<file path="src/rtl/axi_boot_rom_slave.sv">
// AXI4 read-only responder for the MCU boot ROM: serves reads one beat per two cycles
// from a 1-cycle-latency synchronous ROM and answers every write with an error.
module axi_boot_rom_slave #(
   parameter int AXI_ADDR_WIDTH = 32,
   parameter int AXI_DATA_WIDTH = 32,
   parameter int AXI_ID_WIDTH   = 4,
   parameter int ROM_ADDR_WIDTH = 12,
   parameter logic [AXI_ADDR_WIDTH-1:0] ROM_START_ADDR = 'h8000
) (
   input  logic                      clk,
   input  logic                      rst,
   input  logic [AXI_ID_WIDTH-1:0]   ar_id,
   input  logic [AXI_ADDR_WIDTH-1:0] ar_addr,
   input  logic [7:0]                ar_len,
   input  logic [1:0]                ar_burst,
   input  logic                      ar_valid,
   output logic                      ar_ready,
   output logic [AXI_ID_WIDTH-1:0]   r_id,
   output logic [AXI_DATA_WIDTH-1:0] r_data,
   output logic [1:0]                r_resp,
   output logic                      r_last,
   output logic                      r_valid,
   input  logic                      r_ready,
   input  logic [AXI_ID_WIDTH-1:0]   aw_id,
   input  logic [AXI_ADDR_WIDTH-1:0] aw_addr,
   input  logic                      aw_valid,
   output logic                      aw_ready,
   input  logic [AXI_DATA_WIDTH-1:0] w_data,
   input  logic                      w_last,
   input  logic                      w_valid,
   output logic                      w_ready,
   output logic [AXI_ID_WIDTH-1:0]   b_id,
   output logic [1:0]                b_resp,
   output logic                      b_valid,
   input  logic                      b_ready,
   output logic                      rom_req,
   output logic [ROM_ADDR_WIDTH-1:0] rom_addr,
   input  logic [AXI_DATA_WIDTH-1:0] rom_rdata
);

   // state   | meaning
   // R_IDLE  | waiting for AR
   // R_FETCH | ROM strobe for the current beat (skipped strobe if out of window)
   // R_DATA  | beat presented on R, held until r_ready
   // W_IDLE  | waiting for AW
   // W_DATA  | sinking W beats until w_last
   // W_RESP  | error response presented on B, held until b_ready
   typedef enum logic [1:0] {R_IDLE, R_FETCH, R_DATA} r_state_t;
   typedef enum logic [1:0] {W_IDLE, W_DATA, W_RESP} w_state_t;

   localparam logic [1:0] RESP_OKAY   = 2'b00;
   localparam logic [1:0] RESP_SLVERR = 2'b10;
   localparam logic [1:0] RESP_DECERR = 2'b11;

   localparam logic [AXI_ADDR_WIDTH:0] WIN_LO = {1'b0, ROM_START_ADDR};
   localparam logic [AXI_ADDR_WIDTH:0] WIN_HI =
      WIN_LO + ((AXI_ADDR_WIDTH+1)'(1) << (ROM_ADDR_WIDTH + 2));

   function automatic logic in_window(input logic [AXI_ADDR_WIDTH-1:0] a);
      logic [AXI_ADDR_WIDTH:0] aw;
      aw = {1'b0, a[AXI_ADDR_WIDTH-1:2], 2'b00};
      return (aw >= WIN_LO) && (aw < WIN_HI);
   endfunction

   r_state_t r_state, r_state_nxt;
   w_state_t w_state, w_state_nxt;

   logic [AXI_ID_WIDTH-1:0]   rid_q, bid_q;
   logic [AXI_ADDR_WIDTH-1:0] addr_q, next_addr, next_off;
   logic [8:0]                beats_q;
   logic                      fixed_q, range_q, w_range_q;
   logic [ROM_ADDR_WIDTH-1:0] rom_addr_q;
   logic                      load_addr, last_beat;

   assign next_off = next_addr - ROM_START_ADDR;
   assign r_id     = rid_q;
   assign b_id     = bid_q;
   assign rom_addr = rom_addr_q;

   always_ff @(posedge clk) begin
      if (rst) begin
         r_state <= R_IDLE;
         w_state <= W_IDLE;
      end else begin
         r_state <= r_state_nxt;
         w_state <= w_state_nxt;
      end
   end

   always_comb begin
      r_state_nxt = r_state;
      ar_ready    = 1'b0;
      r_valid     = 1'b0;
      r_last      = 1'b0;
      r_resp      = RESP_OKAY;
      r_data      = '0;
      rom_req     = 1'b0;
      load_addr   = 1'b0;
      next_addr   = addr_q;
      last_beat   = (beats_q == 9'd1);
      case (r_state)
         R_IDLE: begin
            ar_ready  = ~rst;
            next_addr = ar_addr;
            if (ar_valid && !rst) begin
               load_addr   = 1'b1;
               r_state_nxt = R_FETCH;
            end
         end
         R_FETCH: begin
            rom_req     = range_q;
            r_state_nxt = R_DATA;
         end
         R_DATA: begin
            r_valid   = 1'b1;
            r_last    = last_beat;
            r_resp    = range_q ? RESP_OKAY : RESP_DECERR;
            r_data    = range_q ? rom_rdata : '0;
            // WRAP is deliberately handled as INCR
            next_addr = fixed_q ? addr_q : addr_q + AXI_ADDR_WIDTH'(4);
            if (r_ready) begin
               if (last_beat) begin
                  r_state_nxt = R_IDLE;
               end else begin
                  load_addr   = 1'b1;
                  r_state_nxt = R_FETCH;
               end
            end
         end
         default: r_state_nxt = R_IDLE;
      endcase
   end

   always_ff @(posedge clk) begin
      if (rst) begin
         rid_q      <= '0;
         addr_q     <= '0;
         beats_q    <= '0;
         fixed_q    <= 1'b0;
         range_q    <= 1'b0;
         rom_addr_q <= '0;
      end else begin
         if (ar_ready && ar_valid) begin
            rid_q   <= ar_id;
            beats_q <= {1'b0, ar_len} + 9'd1;
            fixed_q <= (ar_burst == 2'b00);
         end else if (r_valid && r_ready && !last_beat) begin
            beats_q <= beats_q - 9'd1;
         end
         // ROM address only moves for in-window beats so rom_rdata stays valid
         if (load_addr) begin
            addr_q  <= next_addr;
            range_q <= in_window(next_addr);
            if (in_window(next_addr))
               rom_addr_q <= next_off[ROM_ADDR_WIDTH+1:2];
         end
      end
   end

   always_comb begin
      w_state_nxt = w_state;
      aw_ready    = 1'b0;
      w_ready     = 1'b0;
      b_valid     = 1'b0;
      b_resp      = RESP_OKAY;
      case (w_state)
         W_IDLE: begin
            aw_ready = ~rst;
            if (aw_valid && !rst) w_state_nxt = W_DATA;
         end
         W_DATA: begin
            w_ready = 1'b1;
            if (w_valid && w_last) w_state_nxt = W_RESP;
         end
         W_RESP: begin
            b_valid = 1'b1;
            b_resp  = w_range_q ? RESP_SLVERR : RESP_DECERR;
            if (b_ready) w_state_nxt = W_IDLE;
         end
         default: w_state_nxt = W_IDLE;
      endcase
   end

   always_ff @(posedge clk) begin
      if (rst) begin
         bid_q     <= '0;
         w_range_q <= 1'b0;
      end else if (aw_ready && aw_valid) begin
         bid_q     <= aw_id;
         w_range_q <= in_window(aw_addr);
      end
   end

   logic unused_bits;
   assign unused_bits = ^{w_data, next_off};

endmodule

</file>
<file path="config.mk">
export PLATFORM = asap7
export DESIGN_NAME = axi_boot_rom_slave
export DESIGN_NICKNAME = d
export VERILOG_FILES = /design/src/rtl/axi_boot_rom_slave.sv
export SDC_FILE = /design/constraint.sdc
export NUM_CORES = 1
export LEC_CHECK = 0
export BUFFER_PORTS_ARGS = -buffer_cell BUFx2_ASAP7_75t_R
export CAP_MARGIN = 20
export CORE_ASPECT_RATIO = 0.6
export CORE_MARGIN = 1
export CORE_UTILIZATION = 47
export CORNER = BC
export DETAILED_ROUTE_END_ITERATION = 7
export PLACE_DENSITY_LB_ADDON = 0.12
export RECOVER_POWER = 50
export SLEW_MARGIN = 20
export SYNTH_ARGS = -nofsm -noshare
export SYNTH_HDL_FRONTEND = slang
export SYNTH_SLANG_ARGS = --single-unit
</file>
<file path="constraint.sdc">
# times in ps, capacitances in fF
create_clock -name clk -period 300 [get_ports clk]
set_input_delay 60 -clock clk [delete_from_list [all_inputs] [get_ports clk]]
set_output_delay 60 -clock clk [all_outputs]
set_load 1 [all_outputs]
</file>
==> metrics.md, run 1 <==
| Metric | Value |
|---|---|
| Unrepaired setup endpoints after global routing | `yes` |
| Synth Net Count | `772` |
| Flop-to-flop setup slack | `-2 ps` |
| Post-Route Setup TNS | `-5.400 ps` |
| Drt first pass iters | `4` |
| Syn Area/Cell | `0.1184 µm²` |
| Cts hold-fix bufs | `0` |
| Critical Path Sink | `rom_addr[7]` |
| Clock Tree Root | `BUFx4` |
| Register area share after synthesis | `26.30%` |
| R2R depth | `10` |
| Starting Density | `48.28%` |
| Clk Latency, worst-skew pair | `48 ps` |
| Worst-Margin Slew | `108.4 ps` |
| CTS tree | `built` |
| Failing checks | `setup timing` |
| DRC Markers | `0` |
| GRT overflow | `0` |
| Final wirelength | `2114 µm` |
| Sw Pwr | `365.1 µW` |
| Cell repeated most along the worst path | `AND5x2` |
| FFs w/ async S/R, synth | `0%` |
| Vias in the first global route | `6,387` |
| Finished Core Util | `60.88%` |
| Wirelength per Cell | `2.373 µm` |
| Layout cell share with drive strength beyond 1 | `47.38%` |
| Final Hold Fails | `0` |
| Worst path cell trace | `BUFx6f, NOR3x2, AND5x2, AND5x1, AO211x2, AND4x1, AND5x2, NAND3x2, BUFx3, AOI211x1` |
| Ranking of synthesized cells by area | `DFFHQNx1, AND3x1, OA211x2, AO21x1, INVx1` |
| Worst Setup SP | `addr_q[15]` |
| TritonCTS Buffers | `9` |
| Endpoint class of the critical path | `register` |
| Max cap viols | `0` |
| Setup crit start kind | `register` |
| Clock share of power | `25.7%` |
| Total track usage | `11.91%` |
| Pwr dens | `11,780 nW/µm²` |
| # rows | `35` |
| Internal power | `721.8 µW` |
| Vias per Instance | `7.825` |
| Number of port buffers | `168` |
| Antenna cells | `0` |
| Max-slew headroom | `66.13%` |
| P&R area growth vs syn | `26.08%` |
| IO Count | `217` |
| HPWL after detailed placement | `1631 µm` |
| Worst hold path class | `in2reg` |
| Critical path start-end classification | `reg2reg` |
| Status | `finished with violations` |
| Top delay family on crit path | `simple AND/OR/NAND/NOR gates` |
| CP Max Fanout | `7` |
| Seq cells post-synth | `66` |
| Share of the synthesized area in the top cell type | `26.30%` |
| FF-to-FF End | `rom_addr[7]` |
| Flop pwr share | `37.3%` |
| Fmax | `3309 MHz` |
| Worst Path Required | `334 ps` |
| Dominant synthesized flop cell | `DFFHQNx1` |
| Post-layout min period | `302.2 ps` |
| Core Region | `151.6 µm²` |
| Yosys cell types | `44` |
| Worst R2R Start | `addr_q[15]` |
| Largest net degree at the start of global routing | `47` |
| Chip height | `11.67 µm` |
| Die span in x | `18.11 µm` |
| Most frequent cells after synthesis | `AND3x1, INVx1, DFFHQNx1` |
| Die ar. | `211.2 µm²` |
| WHS | `24.38 ps` |
| Routed Antenna Nets | `0` |
| Maximum clock insertion buffer count | `2` |
| Max VDD drop | `0.006011 V` |
| Post-synthesis cell area | `73.18 µm²` |
| Switching Share | `33.59%` |
| Final GP Congestion | `0.5969` |
| Syn Inst Count | `618` |
| Arr. time, crit path | `336 ps` |
| CP Buf/Inv Count | `2` |
| Clk sinks | `66` |
| Area leader, netlist | `DFFHQNx1` |
| Final worst-path cycle share | `100.7%` |
| Vias | `6,972` |
| Crit path max-delay cell type | `DFFHQNx1` |
| Stages on the worst setup path | `10` |
| Final setup margin | `-2.208 ps` |
| Setup-failing EPs final | `5` |
| First DRT Iteration DRCs | `158` |
| Slew Viols, Final | `0` |
| Clk_skew | `3.703 ps` |
| Yosys warnings | `1` |
| Nets@finish | `970` |
| CTS clk-pin slew, worst paths | `18 ps` |
| # H-tree levels | `3` |
| Comb power frac | `37.0%` |
| First-pass GRT wire length | `3199 µm` |
| Crit-path max cell delay | `47 ps` |
| Static leakage | `0.06092 µW` |
-- metrics by stage --
stage	worst slack [ps]	std cells	instance area [µm²]	power (µW)
2_1_floorplan	2.109	618	73.18	706.4
3_3_place_gp	-1.487	866	89.07	805.8
3_5_place_dp	-4.979	866	89.07	810.5
4_1_cts	-6.459	882	91.04	1080
5_1_grt	-5.251	891	92.26	1116
6_report	-2.208	891	92.26	1087
-- worst reg2reg max path, delay by kind of cell, from the launching register on --
family / cells / stage delay [ps]
and+or+nand+nor: 6 / 170
DFF: 1 / 47
AOI/OAI and AO/OA: 2 / 31
buffers and inverters: 2 / 42
-- placed cells by master, fill, tap and decap left out, types with 2 or more instances in the layout --
cell | Yosys | final
NOR2x1 | 29 | 29
BUFx6f | 5 | 9
BUFx2 | 40 | 171
AO221x1 | 2 | 2
OA21x2 | 19 | 19
AOI211x1 | 15 | 15
AO211x2 | 4 | 4
AO22x1 | 4 | 4
AND3x1 | 68 | 67
AND4x1 | 9 | 9
BUFx3 | 4 | 57
XOR2x2 | 2 | 2
AND5x1 | 11 | 10
OA222x2 | 2 | 2
OR5x1 | 10 | 10
INVx1 | 68 | 68
DFFHQNx1 | 66 | 65
OR3x2 | 6 | 7
BUFx4 | 0 | 9
NOR3x1 | 7 | 6
OR4x1 | 21 | 21
OAI21x1 | 7 | 7
BUFx4f | 1 | 3
NAND3x1 | 1 | 2
AND2x2 | 21 | 21
OR3x1 | 27 | 26
NOR3x2 | 1 | 2
AND5x2 | 1 | 2
OAI22x1 | 13 | 13
OA211x2 | 39 | 39
OR2x2 | 18 | 18
AOI21x1 | 5 | 5
AO32x1 | 3 | 3
AOI22x1 | 4 | 4
OA31x2 | 3 | 3
AO21x1 | 34 | 34
NAND2x1 | 32 | 32
XNOR2x2 | 8 | 8
INVx2 | 2 | 2
-- kinds of logic (layout without fill, tap and decap cells) --
family,count (synthesis),in the layout,share of synthesized area [%]
xor+xnor,10,10,2.192
compound gates,157,157,26.70
flops,66,66,26.30
simple gates,265,266,34.97
buf+inv,120,322,9.843
-- layer usage --
metal	vias up	wire [µm]	global-route usage (%)	share of wire, %
M1	2634	-	-	-
M2	3593	813	29.41	38
M3	652	837	20.04	40
M4	89	369	6.034	17
M5	2	89	3.354	4.2
M6	2	0	0	0
M7	-	3	0	0.14
-- timing repair --
| item | in CTS | in global routing |
|---|---|---|
| cloned | 0 | 1 |
| resized for setup | 1 | 6 |
| endpoints found under the setup margin | 3 | 11 |
| setup buffers | 0 | 8 |
| pin swaps | 3 | 5 |
-- cell type report --
| class | count | area (µm²) |
|---|---|---|
| clock buffer | 14 | 1.779 |
| clock inverter | 2 | 0.1750 |
| fill | 856 | 59.30 |
| inverter | 70 | 3.091 |
| multi-input combinational | 433 | 47.22 |
| sequential | 66 | 19.26 |
| tap | 70 | 2.041 |
| timing repair buffer | 236 | 18.69 |
-- state kept, by name, indices dropped and copies added, names as in the netlist --
register,count
r_id,4
beats_q,9
r_state,2
b_id,4
fixed_q,1
w_state,2
w_range_q,1
addr_q,30
rom_addr,12
range_q,1
-- power by group through the flow --
stage / clock network [µW] / registers (µW) / logic [µW]
after floorplan: 0 / 413 / 293
after global placement: 0 / 417 / 389
after detailed placement: 0 / 417 / 394
after CTS: 280 / 405 / 395
after global routing: 292 / 407 / 417
final: 279 / 406 / 402
-- worst min path at each step --
stage	from	to	slack (ps)	cells after the start
6_report	ar_id[1]	r_id[1]	24	2
4_1_cts	ar_id[1]	r_id[1]	23	2
3_5_place_dp	w_state[1]	w_state[0]	40	1
5_1_grt	ar_id[1]	r_id[1]	22	2
3_3_place_gp	w_state[1]	w_state[0]	39	1
2_1_floorplan	w_state[1]	w_state[0]	38	1
Power figures use the tool's default switching activity.
==> run 2: changes to the inputs <==
--- a/config.mk
+++ b/config.mk
@@ -12,7 +12,7 @@
 export CORE_UTILIZATION = 47
 export CORNER = BC
 export DETAILED_ROUTE_END_ITERATION = 7
-export PLACE_DENSITY_LB_ADDON = 0.12
+export PLACE_DENSITY = 0.79
 export RECOVER_POWER = 50
 export SLEW_MARGIN = 20
 export SYNTH_ARGS = -nofsm -noshare
==> run 2 against run 1 <==
Net effect: register-to-register slack improved by 7 ps; sequential power increased by 1%; largest power group unchanged; the flow now finishes without violations; via count decreased by 0.67%; critical endpoint is now range_q; critical path depth increased by 1.
==> metrics.md, run 2 (same netlist as run 1, synthesis figures left out) <==
| Metric | Value |
|---|---|
| FF-to-FF End | `range_q` |
| Most common cell after layout, fill and taps aside | `BUFx2` |
| CP Max Fanout | `6 (-1)` |
| Largest net degree at the start of global routing | `47 (unchanged)` |
| Final wirelength | `2076 µm (-1.8%)` |
| Max-slew headroom | `54.03% (-12 points)` |
| Pwr dens | `11,900 nW/µm² (+1.0%)` |
| Final setup margin | `4.509 ps (+6.717 ps)` |
| IO Count | `217 (unchanged)` |
| Die ar. | `211.2 µm² (unchanged)` |
| # rows | `35 (unchanged)` |
| Final Hold Fails | `0 (unchanged)` |
| Clk sinks | `66 (unchanged)` |
| Die span in x | `18.11 µm (unchanged)` |
| Static leakage | `0.05957 µW (-2.2%)` |
| Number of port buffers | `168 (unchanged)` |
| Worst-Margin Slew | `147.1 ps (+38.72 ps)` |
| First-pass GRT wire length | `3154 µm (-1.4%)` |
| Worst hold path class | `in2reg` |
| Cts hold-fix bufs | `0 (unchanged)` |
| HPWL after detailed placement | `1614 µm (-1.0%)` |
| Clock Tree Root | `BUFx4` |
| Wirelength per Cell | `2.364 µm (-0.34%)` |
| Slew Viols, Final | `0 (unchanged)` |
| Setup WS pre-CTS | `2.711 ps (+7.691 ps)` |
| Routed Antenna Nets | `0 (unchanged)` |
| Total power | `1082 µW (-0.47%)` |
| Most frequent cells in the layout | `BUFx2, INVx1, AND3x1` |
| GRT overflow | `0 (unchanged)` |
| Worst Setup SP | `addr_q[2]` |
| Vias | `6,925 (-0.67%)` |
| Final GP Congestion | `0.6078 (+1.8%)` |
| Clk Latency, worst-skew pair | `48 ps (about the same)` |
| Arr. time, crit path | `330 ps (-6 ps)` |
| Chip height | `11.67 µm (unchanged)` |
| Fmax | `3384 MHz (+2.3%)` |
| Core Region | `151.6 µm² (unchanged)` |
| Worst Path Required | `334 ps (about the same)` |
| Drt first pass iters | `6 (+2)` |
| Vias per Instance | `7.887 (+0.80%)` |
| # H-tree levels | `3 (unchanged)` |
| Post-layout min period | `295.5 ps (-6.717 ps)` |
| Max VDD drop | `0.004851 V (-19%)` |
| CTS tree | `built` |
| Setup-failing EPs final | `0 (-5)` |
| P&R area growth vs syn | `24.19%` |
| CTS clk-pin slew, worst paths | `18 ps (about the same)` |
| Nets@finish | `957 (-1.3%)` |
| Max cap viols | `0 (unchanged)` |
| Setup crit start kind | `register` |
| Layout cell share with drive strength beyond 1 | `46.66% (-0.72 points)` |
| Total track usage | `11.63% (-0.28 points)` |
| First DRT Iteration DRCs | `209 (+32%)` |
| Endpoint class of the critical path | `register` |
| Register with the most flip-flops | `addr_q` |
| R2R depth | `11 (+1)` |
| Critical Path Sink | `range_q` |
| Post-Route Setup TNS | `0 ps (+5.400 ps)` |
| Max reg flops | `30 (unchanged)` |
| Maximum clock insertion buffer count | `2 (unchanged)` |
| Flop-to-flop setup slack | `5 ps (+7 ps)` |
| Final worst-path cycle share | `98.50% (-2.2 points)` |
| Critical path start-end classification | `reg2reg` |
| DRC Markers | `0 (unchanged)` |
| TritonCTS Buffers | `9 (unchanged)` |
| Clk_skew | `3.416 ps (-0.2870 ps)` |
| Finished Core Util | `59.96% (-0.91 points)` |
| Antenna cells | `0 (unchanged)` |
| Starting Density | `48.28% (unchanged)` |
| Worst R2R Start | `addr_q[2]` |
| Vias in the first global route | `6,375 (-0.19%)` |
| Status | `finished clean` |
[run 2: layout make-up]
class	count	area, µm²
fillers	805	60.68
multi-input cells	432	46.87
flip-flops and latches	66	19.29
repair buffers	224	17.60
inverters	70	3.091
well taps	70	2.041
clock buffers	14	1.808
clock inverters	2	0.1750
[run 2: power by group]
| part | total (µW) | internal [µW] | switching (µW) |
|---|---|---|---|
| clock | 286 | 155 | 131 |
| sequential | 410 | 376 | 33.8 |
| combinational | 386 | 189 | 197 |
[run 2: what timing repair did]
action | 4_1_cts | 5_1_grt
endpoints found under the setup margin | 0 | 36
setup buffers | 0 | 6
gates resized for setup | 0 | 8
endpoints found under the hold margin | 0 | 0
[run 2: through the flow]
| stage | std cells | cell area [µm²] | hold slack, ps |
|---|---|---|---|
| final | 878 | 90.88 | 24.57 |
| after global routing | 878 | 90.88 | 22.74 |
| after CTS | 872 | 90.06 | 24.48 |
| after floorplan | 618 | 73.18 | 38.19 |
| after detailed placement | 856 | 88.08 | 39.95 |
| after global placement | 856 | 88.08 | 39.24 |
[run 2: worst min path at each step]
stage / start / end / slack (ps) / cells past startpoint
floorplan: w_state[1] / w_state[0] / 38 / 1
global placement: w_state[1] / w_state[0] / 39 / 1
detailed placement: w_state[1] / w_state[0] / 40 / 1
CTS: ar_id[0] / r_id[0] / 24 / 2
global route: ar_id[0] / r_id[0] / 23 / 2
finish: ar_id[0] / r_id[0] / 25 / 2
[run 2: worst max-delay path, cell delays in order, from the launching register on]
cell and delay (ps):
DFFHQNx1 40, OR4x1 38, OR3x2 37, BUFx4f 20, NOR3x2 8, AO211x2 24, AND4x1 25, AND5x2 35
NAND3x2 11, BUFx6f 16, BUFx3 14, AOI21x1 8
[run 2: metal layers]
metal  vias to the layer above  share of wire [%]  wire (µm)  global-route usage, %
M1                        2606                  -          -                      -
M2                        3592                 37        771                  28.08
M3                         637                 41        858                  19.79
M4                          86                 18        370                  6.576
M5                           4                3.5         73                  2.981
M6                           0              0.096          2                      0
M7                           -                  0          0                      0
